**src/rtl/down_counter.sv**
```systemverilog
// Loadable down-counter / countdown timer with a prescaled tick, a one-cycle
// done pulse at terminal count and optional auto-reload.
module down_counter #(
    parameter int unsigned BW          = 4,
    parameter int unsigned PRESCALE    = 1,
    parameter int unsigned AUTO_RELOAD = 0
) (
    input  logic          clk_i,
    input  logic          rst_i,
    input  logic          clr_i,
    input  logic          load_i,
    input  logic [BW-1:0] loadVal_i,
    input  logic          start_i,
    input  logic          stop_i,
    input  logic          en_i,
    output logic [BW-1:0] count_o,
    output logic          busy_o,
    output logic          done_o
);

    localparam int unsigned PW = (PRESCALE > 1) ? $clog2(PRESCALE) : 1;
    localparam logic [PW-1:0] PRE_MAX = PW'(PRESCALE - 1);

    typedef enum logic {
        S_IDLE = 1'b0,
        S_RUN  = 1'b1
    } state_t;

    state_t        r_state;
    logic [BW-1:0] r_count;
    logic [BW-1:0] r_reload;
    logic [PW-1:0] r_pre;
    logic          r_busy;
    logic          r_done;
    logic          w_tick;

    assign w_tick  = en_i && (r_pre == PRE_MAX);
    assign count_o = r_count;
    assign busy_o  = r_busy;
    assign done_o  = r_done;

    // Priority per edge: clear > load > stop > start > tick.
    always_ff @(posedge clk_i or posedge rst_i) begin
        if (rst_i) begin
            r_state  <= S_IDLE;
            r_count  <= '0;
            r_reload <= '0;
            r_pre    <= '0;
            r_busy   <= 1'b0;
            r_done   <= 1'b0;
        end else if (clr_i) begin
            r_state  <= S_IDLE;
            r_count  <= '0;
            r_reload <= '0;
            r_pre    <= '0;
            r_busy   <= 1'b0;
            r_done   <= 1'b0;
        end else begin
            r_done <= 1'b0;
            if (load_i) begin
                r_count  <= loadVal_i;
                r_reload <= loadVal_i;
                r_pre    <= '0;
                if ((r_state == S_RUN) && (loadVal_i == '0)) begin
                    r_state <= S_IDLE;
                    r_busy  <= 1'b0;
                end
            end else if (stop_i) begin
                r_state <= S_IDLE;
                r_busy  <= 1'b0;
            end else if (r_state == S_IDLE) begin
                if (start_i) begin
                    r_pre <= '0;
                    if (r_count != '0) begin
                        r_state <= S_RUN;
                        r_busy  <= 1'b1;
                    end else begin
                        r_done <= 1'b1;
                    end
                end
            end else if (en_i) begin
                // Prescaler only advances while running; start in RUN falls through here.
                if (w_tick) begin
                    r_pre <= '0;
                    if (r_count > BW'(1)) begin
                        r_count <= r_count - BW'(1);
                    end else if (r_count == BW'(1)) begin
                        r_done <= 1'b1;
                        if ((AUTO_RELOAD != 0) && (r_reload != '0)) begin
                            r_count <= r_reload;
                        end else begin
                            r_count <= '0;
                            r_state <= S_IDLE;
                            r_busy  <= 1'b0;
                        end
                    end else begin
                        r_state <= S_IDLE;
                        r_busy  <= 1'b0;
                    end
                end else begin
                    r_pre <= r_pre + PW'(1);
                end
            end
        end
    end

endmodule

```
**config.mk**
```make
export PLATFORM = ihp-sg13g2
export DESIGN_NAME = down_counter
export DESIGN_NICKNAME = d
export VERILOG_FILES = /design/src/rtl/down_counter.sv
export SDC_FILE = /design/constraint.sdc
export NUM_CORES = 1
export LEC_CHECK = 0
export BUFFER_PORTS_ARGS = -buffer_cell sg13g2_buf_2
export CAP_MARGIN = 40
export CORE_AREA = 18 18 81 84
export DETAILED_ROUTE_END_ITERATION = 7
export DIE_AREA = 0 0 99 102
export HOLD_SLACK_MARGIN = 0.03
export REMOVE_ABC_BUFFERS = 1
export SETUP_SLACK_MARGIN = 0.15
export SLEW_MARGIN = 20
export SYNTH_ARGS = -nofsm -noshare
export SYNTH_HDL_FRONTEND = slang
export SYNTH_SLANG_ARGS = --single-unit
```
**constraint.sdc**
```tcl
create_clock -name clk_i -period 1 [get_ports clk_i]
set_input_delay 0.1 -clock clk_i [delete_from_list [all_inputs] [get_ports clk_i]]
set_output_delay 0.1 -clock clk_i [all_outputs]
set_load 0.03 [all_outputs]
```
==> impl_metrics.py, run 1 <==
metrics = {
    "run_status": {
        "status": "completed",
    },
    "hold_path": {
        "hold_depth": 2,
        "hold_end": "count_o[3]",
        "hp-class": "in2reg",
        "min-delay-start": "clr_i",
    },
    "place": {
        "finalWeightedCongestion": 0.454,
        "dpl.cell_count": 77,
        "placed_area_sq_mm": 0.00106,
        "hpwlAfterDp_um": 1540,
        "port_buffers": 16,
    },
    "global_route": {
        "grt_pass1_wl_um": 3120,
        "antenna_found_initial": 0,
        "grtUsageTotal_pct": 2.89,
        "grt_pass1_vias": 514,
        "grt_start_max_net_pins": 9,
        "grt_overflow": 0,
    },
    "setup_path": {
        "end_kind": "flip-flop",
        "crit_arrival_ps": 880,
        "r2r-end": "busy_o",
        "required_ps": 1040,
        "start_kind": "flip-flop",
        "r2r_setup_slack_ps": 160,
        "reg2reg_depth": 6,
        "crit_type": "reg2reg",
        "crit_fanout": 6,
        "rr_startpoint": "r_pre",
    },
    "yosys": {
        "ys_seq_area_share_pct": 43.4,
        "synth_seq_cells": 8,
        "synth_cell_types": 21,
        "synthTopCellsByArea": "dfrbpq_1, a22oi_1, nand3b_1, nor2b_1, nand2_1",
        "synth_top_area_share_pct": 43.4,
        "synthCells": 59,
        "synth_top_area_cell": "dfrbpq_1",
        "yosys_warnings": 1,
        "synth_area_sq_um": 904,
        "postSynthAreaPerCell_sq_um": 15.3,
    },
    "floorplanning": {
        "tap-cell-count": 0,
        "die_w_um": 99,
        "io_pins": 17,
        "die_y_um": 102,
        "start_util_pct": 22.5,
        "floorplan.rows": 17,
        "core_sq_mm": 0.00401,
        "dieArea_sq_mm": 0.0101,
    },
    "pwr": {
        "power_density_mw_per_mm2": 626,
        "pwr-share-clk_pct": 18.7,
        "combPwrFrac_pct": 16.9,
        "p_switching_uw": 155,
        "finalPower_uw": 723,
        "sw_frac_of_total_pct": 21.4,
        "pwr-share-seq_pct": 64.4,
        "power.leakage_uw": 0.181,
        "peakVddDrop_uv": 1490,
        "intPower_uw": 568,
    },
    "final_layout": {
        "multiInputGateArea_sq_um": 486,
        "finalInstanceArea_sq_mm": 0.00115,
        "nets": 99,
        "fillers": 290,
        "num_antenna_cells": 0,
        "final_cells": 86,
        "synthToLayoutAreaGrowth_pct": 27.7,
        "seqCellArea_sq_um": 399,
        "drive_gt1_share_pct": 34.9,
    },
    "drt": {
        "drcViolationCount": 0,
        "wirelength_um": 2110,
        "antenna_left": 0,
        "first_pass_iters": 4,
        "metal2_length_um": 1070,
        "wire_per_inst_um": 24.6,
        "drt_iter0_markers": 69,
        "route.metal4.wl_um": 49,
        "avgViaCountPerCell": 6.12,
        "num_vias": 526,
        "wl_metal3_um": 994,
    },
    "sta": {
        "drv_slew": 0,
        "whs_ps": 123,
        "finalHoldViolCount": 0,
        "fin_skew_ps": 5.10,
        "finalSetupTns_ps": 0,
        "fin_crit_ps": 843,
        "rsz0062_at_grt": "yes",
        "drv_fanout": 0,
        "fin_crit_sh_pct": 84.3,
        "setup_viol_count_final": 0,
        "max_freq_ghz": 1.19,
        "worstMarginPinSlew_ps": 238,
        "slew_headroom_pct": 90.5,
    },
    "clock_tree": {
        "cts_buffer_depth": 2,
        "h-tree-depth": 1,
        "path_clk_slew_ps": 50,
        "hold_buffers": 0,
        "cts_tree": "built",
        "cts_made_buffers": 3,
        "cts_sinks": 8,
        "clk_latency_ps": 160,
        "cts-root-buf": "buf_2",
    },
    "job": {
        "maxCapViolCount": 0,
    },
}
==> power groups by stage <==
stage	logic, uW	clock network (uW)	registers [uW]
finish	122	135	466
global route	134	145	468
CTS	110	134	463
detailed placement	108	0	468
global placement	107	0	468
floorplan	51.0	0	477
==> critical path, cell delays in order (launching register included) <==
cell and delay, ps:
dfrbpq_2 200, nand3b_1 100, buf_4 100, buf_1 80
nand2b_1 80, a22oi_1 90, o21ai_1 70
==> cells by family after synthesis <==
group | share of synthesized area, %
buffers and inverters | 4.02
flip-flops | 43.4
AND/OR/NAND/NOR | 35.6
AO/OA/AOI/OAI | 14.8
multiplexers | 2.21
==> routing by layer <==
layer / vias up / part of all wire (%) / GRT usage (%)
Metal1: 275 / - / -
Metal2: 241 / 51 / 7.05
Metal3: 10 / 47 / 4.72
Metal5: - / 0 / 0
Metal4: 0 / 2.3 / 0
==> registers in the layout, summed over array words and instances, names as in the netlist <==
register  cells
count_o       4
busy_o        1
done_o        1
r_pre         1
r_state       1
==> placed cells by master, fill, tap and decap left out <==
cell       n
a221oi_1   1
nand3_1    1
dfrbpq_2   4
or4_2      1
mux2_2     1
nor4_1     1
inv_1      4
o21ai_1    4
dfrbpq_1   4
nor2b_1    5
nand4_1    1
buf_1      7
nor3_1     2
nor3_2     2
a22oi_1    6
nand2b_1   3
nand2_1    5
nand3b_1   4
nor2_1     4
buf_4      1
nor4_2     1
a21oi_1    2
buf_2     20
and2_1     1
or4_1      1
==> how the worst max path moves through the flow <==
stage	from	endpoint	slack (ps)
floorplan	r_state	count_o[0]	120
global placement	r_state	count_o[1]	100
detailed placement	r_state	count_o[0]	50
CTS	count_o[0]	count_o[2]	140
global route	count_o[0]	count_o[2]	60
finish	r_pre	busy_o	160
==> synth_stat cells (all sizes together) <==
cell / instances
nor4: 2
or4: 2
a221oi: 1
nand3b: 4
inv: 4
dfrbpq: 8
nor2b: 5
and2: 1
nand3: 1
a21oi: 2
mux2: 1
nor3: 4
a22oi: 6
nand2b: 3
nor2: 4
nand4: 1
buf: 1
nand2: 5
o21ai: 4
==> per-stage QoR <==
step | utilization (%) | setup slack (ps)
3_3_place_gp | 26.3 | 103
4_1_cts | 27.4 | 141
6_report | 28.8 | 157
5_1_grt | 28.8 | 63.5
2_1_floorplan | - | 116
3_5_place_dp | 26.3 | 46.1
==> timing repair <==
action	CTS	global route
gates resized for setup	1	5
endpoints found under the hold margin	0	0
setup buffers	1	5
pin swaps	2	6
cloned	0	0
endpoints found under the setup margin	7	6
==> layout make-up <==
cell class | count | area share [%]
Timing Repair Buffer | 25 | 19.0
Multi-Input combinational cell | 46 | 42.1
Sequential cell | 8 | 34.6
Clock buffer | 3 | 2.36
Inverter | 4 | 1.89
(Power assumes the default switching activity.)
==> inputs of run 2 (changes only) <==
--- a/config.mk
+++ b/config.mk
@@ -5,6 +5,7 @@
 export SDC_FILE = /design/constraint.sdc
 export NUM_CORES = 1
 export LEC_CHECK = 0
+export ABC_AREA = 1
 export BUFFER_PORTS_ARGS = -buffer_cell sg13g2_buf_2
 export CAP_MARGIN = 40
 export CORE_AREA = 18 18 81 84
==> constraint.sdc (replaced) <==
create_clock -name clk_i -period 0.9 [get_ports clk_i]
set_input_delay 0.09 -clock clk_i [delete_from_list [all_inputs] [get_ports clk_i]]
set_output_delay 0.09 -clock clk_i [all_outputs]
set_load 0.03 [all_outputs]
==> impl_metrics.py, run 2 <==
metrics = {
    "setup_path": {
        "rr_startpoint": "count_o[1]",
        "r2r_setup_slack_ps": 70,
        "reg2reg_depth": 7,
        "crit_arrival_ps": 870,
        "crit_start": "count_o[1]",
        "cp_cell_sequence": "buf_1, nor2_2, nand3_1, nand2_1, nand3_1, nand2_1, nand2_1",
        "end_kind": "flip-flop",
        "cp_common_cell": "nand2_1",
        "r2r-end": "busy_o",
        "required_ps": 940,
        "crit_fanout": 4,
        "start_kind": "flip-flop",
        "cp_slowest_cell": "dfrbpq_2",
        "crit_type": "reg2reg",
        "max_stage_delay_ps": 200,
    },
    "yosys": {
        "synth_top_area_cell": "dfrbpq_1",
        "yosys_warnings": 1,
        "synthCells": 74,
        "synthFlopType": "dfrbpq_1",
        "netlist_top_cells_count": "nand2_1, inv_1, nand3_1",
        "synthTopCellsByArea": "dfrbpq_1, nand2_1, nand3_1, inv_1, nor2_1",
        "synth_top_area_share_pct": 42.3,
        "synth_cell_types": 16,
        "synth_area_sq_um": 927,
        "synth_seq_cells": 8,
        "postSynthAreaPerCell_sq_um": 12.5,
        "ys_seq_area_share_pct": 42.3,
        "synth_most_common_cell": "nand2_1",
    },
    "pwr": {
        "power_density_mw_per_mm2": 675,
        "peakVddDrop_uv": 5260,
        "power.leakage_uw": 0.174,
    },
    "clock_tree": {
        "path_clk_slew_ps": 60,
        "cts_sinks": 8,
        "cts_made_buffers": 3,
        "h-tree-depth": 1,
        "cts-root-buf": "buf_2",
        "cts_buffer_depth": 2,
        "cts_tree": "built",
        "clk_latency_ps": 160,
        "hold_buffers": 0,
    },
    "drt": {
        "num_vias": 600,
        "wirelength_um": 2330,
        "avgViaCountPerCell": 5.56,
        "drcViolationCount": 0,
        "wire_per_inst_um": 21.6,
        "drt_iter0_markers": 54,
        "antenna_left": 0,
        "first_pass_iters": 4,
    },
    "hold_path": {
        "min-delay-start": "loadVal_i[3]",
        "hp-class": "in2reg",
        "hold_depth": 3,
        "hold_end": "count_o[3]",
    },
    "final_layout": {
        "final_common_cell": "buf_2",
        "final_cells": 108,
        "largest_reg_flops": 4,
        "drive_gt1_share_pct": 41.7,
        "utilization_pct": 31.7,
        "synthToLayoutAreaGrowth_pct": 37.2,
        "final_cell_mix": "buf_2, nand2_1, inv_1, buf_1, nand3_1",
        "fillers": 291,
        "nets": 121,
        "num_antenna_cells": 0,
    },
    "floorplanning": {
        "dieArea_sq_mm": 0.0101,
        "die_w_um": 99,
        "core_sq_mm": 0.00401,
        "floorplan.rows": 17,
        "start_util_pct": 23.1,
        "die_y_um": 102,
        "io_pins": 17,
        "tap-cell-count": 0,
    },
    "sta": {
        "worstMarginPinSlew_ps": 237,
        "setup_viol_count_final": 0,
        "fin_crit_ps": 825,
        "fin_crit_sh_pct": 91.7,
        "max_freq_ghz": 1.21,
        "setup_slack_ps": 74.8,
        "fin_skew_ps": 7.99,
        "drv_fanout": 0,
        "rsz0062_at_grt": "yes",
        "whs_ps": 116,
        "drv_slew": 0,
        "finalHoldViolCount": 0,
        "slew_headroom_pct": 90.5,
    },
    "global_route": {
        "grt_pass1_wl_um": 3730,
        "grtUsageTotal_pct": 3.38,
        "grt_overflow": 0,
        "grt_start_max_net_pins": 9,
        "antenna_found_initial": 0,
        "grt_pass1_vias": 576,
    },
    "job": {
        "maxCapViolCount": 0,
    },
    "run_status": {
        "status": "completed",
    },
    "place": {
        "hpwlAfterDp_um": 1740,
        "dpl.cell_count": 93,
        "dp_slack_ps": 6.73,
        "port_buffers": 16,
        "finalWeightedCongestion": 0.465,
    },
}
-- run 2: cell types whose count changed after synthesis, moves of 4 or more --
cell,delta
nor2_1,+4
nor2b_1,-5
inv_1,+9
a22oi_1,-5
nand2_1,+11
nand3_1,+8
-- run 2: routing by layer --
metal   wire length, um  track usage (%)
Metal2             1280             9.31
Metal3              904             4.57
Metal4              144            0.141
Metal5                0                0
-- run 2: cell families (layout without fill, tap and decap cells) --
kind of cell / count (synthesis) / count (layout) / share of synthesized area [%]
XOR/XNOR: 1 / 1 / 1.57
buffers and inverters: 14 / 48 / 8.81
AO/OA/AOI/OAI: 9 / 9 / 9.00
flip-flops: 8 / 8 / 42.3
AND/OR/NAND/NOR: 42 / 42 / 38.4
-- run 2: where the power goes --
group,internal (uW),switching [uW]
registers,509,10.5
logic,78.9,107
clock network,66.2,86.6
-- run 2: worst max path at each step --
stage                       endpoint  cells after the start
final                         busy_o                      7
after global routing          done_o                      5
after CTS                     done_o                      5
after detailed placement  count_o[0]                      6
after global placement    count_o[0]                      6
after floorplan           count_o[0]                      6
-- run 2: area by class of cell --
class / instances / area, sq um / share of cell area, %
clock buffers: 3 / 27.2 / 2.14
inverters: 14 / 85.3 / 6.70
multi-input cells: 52 / 492 / 38.7
flip-flops and latches: 8 / 401 / 31.5
repair buffers: 31 / 267 / 21.0
-- run 2: stage by stage --
step                total power (uW)  instance area, sq um  setup TNS (ps)
floorplan                        608                   927               0
global placement                 662                  1090               0
finish                           859                  1270               0
global route                     896                  1270           -13.2
detailed placement               666                  1090               0
CTS                              840                  1230               0
-- run 2: worst max-delay path: cells and delay by family (launching register included) --
| kind | cells | cell delay (ps) |
|---|---|---|
| flip-flops | 1 | 200 |
| AND/OR/NAND/NOR | 6 | 440 |
| buffers and inverters | 1 | 70 |
-- run 2: repair_timing --
action	4_1_cts	5_1_grt
pin swaps	5	7
gates resized for setup	9	12
endpoints found under the hold margin	0	0
setup buffers	11	1
endpoints found under the setup margin	7	8
==> inputs of run 3 (changes only) <==
--- a/config.mk
+++ b/config.mk
@@ -9,6 +9,7 @@
 export BUFFER_PORTS_ARGS = -buffer_cell sg13g2_buf_2
 export CAP_MARGIN = 40
 export CORE_AREA = 18 18 81 84
+export CTS_BUF_LIST = sg13g2_buf_4 sg13g2_buf_8
 export DETAILED_ROUTE_END_ITERATION = 7
 export DIE_AREA = 0 0 99 102
 export HOLD_SLACK_MARGIN = 0.03
==> impl_metrics.py, run 3 (synthesis gave the netlist of run 2 again) <==
metrics = {
    "run_status": {
        "status": "completed",
    },
    "sta": {
        "fin_crit_sh_pct": 90.9,
        "max_freq_ghz": 1.22,
        "drv_slew": 0,
        "fin_skew_ps": 4.70,
        "rsz0062_at_grt": "yes",
        "setup_viol_count_final": 0,
        "worstMarginPinSlew_ps": 240,
        "drv_fanout": 0,
        "whs_ps": 116,
        "slew_headroom_pct": 90.4,
        "finalHoldViolCount": 0,
        "fin_crit_ps": 818,
    },
    "final_layout": {
        "largest_reg_flops": 4,
        "final_cell_mix": "buf_2, nand2_1, inv_1, buf_1, nand3_1",
        "drive_gt1_share_pct": 42.5,
        "finalInstanceArea_sq_mm": 0.00129,
        "num_antenna_cells": 0,
        "final_common_cell": "buf_2",
        "nets": 119,
        "fillers": 290,
        "synthToLayoutAreaGrowth_pct": 39.5,
    },
    "floorplanning": {
        "dieArea_sq_mm": 0.0101,
        "die_w_um": 99,
        "io_pins": 17,
        "tap-cell-count": 0,
        "start_util_pct": 23.1,
        "core_sq_mm": 0.00401,
        "floorplan.rows": 17,
        "die_y_um": 102,
    },
    "drt": {
        "wirelength_um": 2370,
        "num_vias": 579,
        "metal2_length_um": 1350,
        "drt_iter0_markers": 31,
        "route.metal4.wl_um": 108,
        "wl_metal3_um": 907,
        "avgViaCountPerCell": 5.46,
        "highest_layer": "Metal4",
        "drcViolationCount": 0,
        "first_pass_iters": 4,
        "antenna_left": 0,
        "wire_per_inst_um": 22.3,
    },
    "setup_path": {
        "required_ps": 950,
        "reg2reg_depth": 7,
        "max_stage_delay_ps": 200,
        "critical-path-top-delay-family": "simple AND/OR/NAND/NOR gates",
        "path_buf_inv": 1,
        "r2r_setup_slack_ps": 80,
        "rr_startpoint": "count_o[1]",
        "start_kind": "flip-flop",
        "r2r-end": "count_o[2]",
        "cp_common_cell": "nand2_1",
        "crit_fanout": 4,
        "crit_type": "reg2reg",
        "cp_cell_sequence": "nor2_2, buf_2, xnor2_1, nand2_1, o21ai_1, nand2_1, nand2_1",
        "crit_arrival_ps": 870,
        "end_kind": "flip-flop",
        "cp_slowest_cell": "dfrbpq_2",
    },
    "place": {
        "finalWeightedCongestion": 0.465,
        "port_buffers": 16,
        "hpwlAfterDp_um": 1740,
        "placed_area_sq_mm": 0.00109,
    },
    "hold_path": {
        "hp-class": "in2reg",
        "min-delay-start": "loadVal_i[3]",
        "hold_depth": 3,
        "hold_end": "count_o[3]",
    },
    "pwr": {
        "pwr-share-clk_pct": 23.0,
        "power.leakage_uw": 0.174,
        "finalPower_uw": 921,
        "power_density_mw_per_mm2": 712,
        "intPower_uw": 712,
        "p_switching_uw": 208,
        "combPwrFrac_pct": 20.1,
        "sw_frac_of_total_pct": 22.6,
        "peakVddDrop_uv": 7340,
        "pwr-share-seq_pct": 56.9,
    },
    "clock_tree": {
        "clk_latency_ps": 170,
        "cts-root-buf": "buf_4",
        "cts_made_buffers": 3,
        "cts_buffer_depth": 2,
        "cts_sinks": 8,
        "path_clk_slew_ps": 40,
        "h-tree-depth": 1,
        "cts_tree": "built",
    },
    "global_route": {
        "grt_overflow": 0,
        "grtUsageTotal_pct": 3.42,
        "grt_start_max_net_pins": 9,
        "grt_pass1_vias": 583,
        "antenna_found_initial": 0,
        "grt_pass1_wl_um": 3740,
    },
    "job": {
        "maxCapViolCount": 0,
    },
}
[run 3: worst max-delay path by stage]
stage,from,end,cells after the start,slack (ps)
after floorplan,count_o[0],count_o[0],6,40
after global placement,count_o[1],count_o[0],6,30
after detailed placement,count_o[1],count_o[0],6,7
after CTS,count_o[1],done_o,5,120
after global routing,count_o[1],done_o,5,-3
final,count_o[1],count_o[2],7,80
[run 3: power groups by stage]
| stage | Clock (uW) | Combinational [uW] | Sequential, uW |
|---|---|---|---|
| 6_report | 211 | 185 | 524 |
| 5_1_grt | 234 | 203 | 526 |
| 4_1_cts | 217 | 167 | 521 |
| 3_5_place_dp | 0 | 143 | 523 |
| 3_3_place_gp | 0 | 140 | 523 |
| 2_1_floorplan | 0 | 66.3 | 542 |
[run 3: worst reg2reg max path, stage by stage, from the launching register on]
cell and delay (ps):
dfrbpq_2 200, nor2_2 70, buf_2 100, xnor2_1 100, nand2_1 70, o21ai_1 50, nand2_1 90, nand2_1 40
[run 3: through the flow]
stage / cells / utilization, % / setup WS [ps] / TNS (ps)
finish: 106 / 32.3 / 82.1 / 0
global route: 106 / 32.3 / -3.07 / -3.07
CTS: 106 / 30.9 / 117 / 0
detailed placement: 93 / 27.3 / 6.73 / 0
global placement: 93 / 27.3 / 33.6 / 0
floorplan: 74 / - / 37.6 / 0
[run 3: cell type report]
type | instances | area (sq um) | area share (%)
Multi-Input combinational cell | 52 | 495 | 38.3
Sequential cell | 8 | 401 | 31.0
Timing Repair Buffer | 29 | 265 | 20.5
Inverter | 14 | 88.9 | 6.87
Clock buffer | 3 | 43.5 | 3.37
[run 3: layer usage]
| layer | vias to the layer above | track usage, % |
|---|---|---|
| Metal3 | 24 | 4.57 |
| Metal2 | 250 | 9.45 |
| Metal1 | 305 | - |
| Metal4 | 0 | 0.188 |
| Metal5 | - | 0 |
[run 3: repair_timing]
action,CTS,global route
setup endpoints to repair,7,8
hold buffers,0,0
gates resized for setup,10,13
setup buffers,10,0
pin swaps,5,9
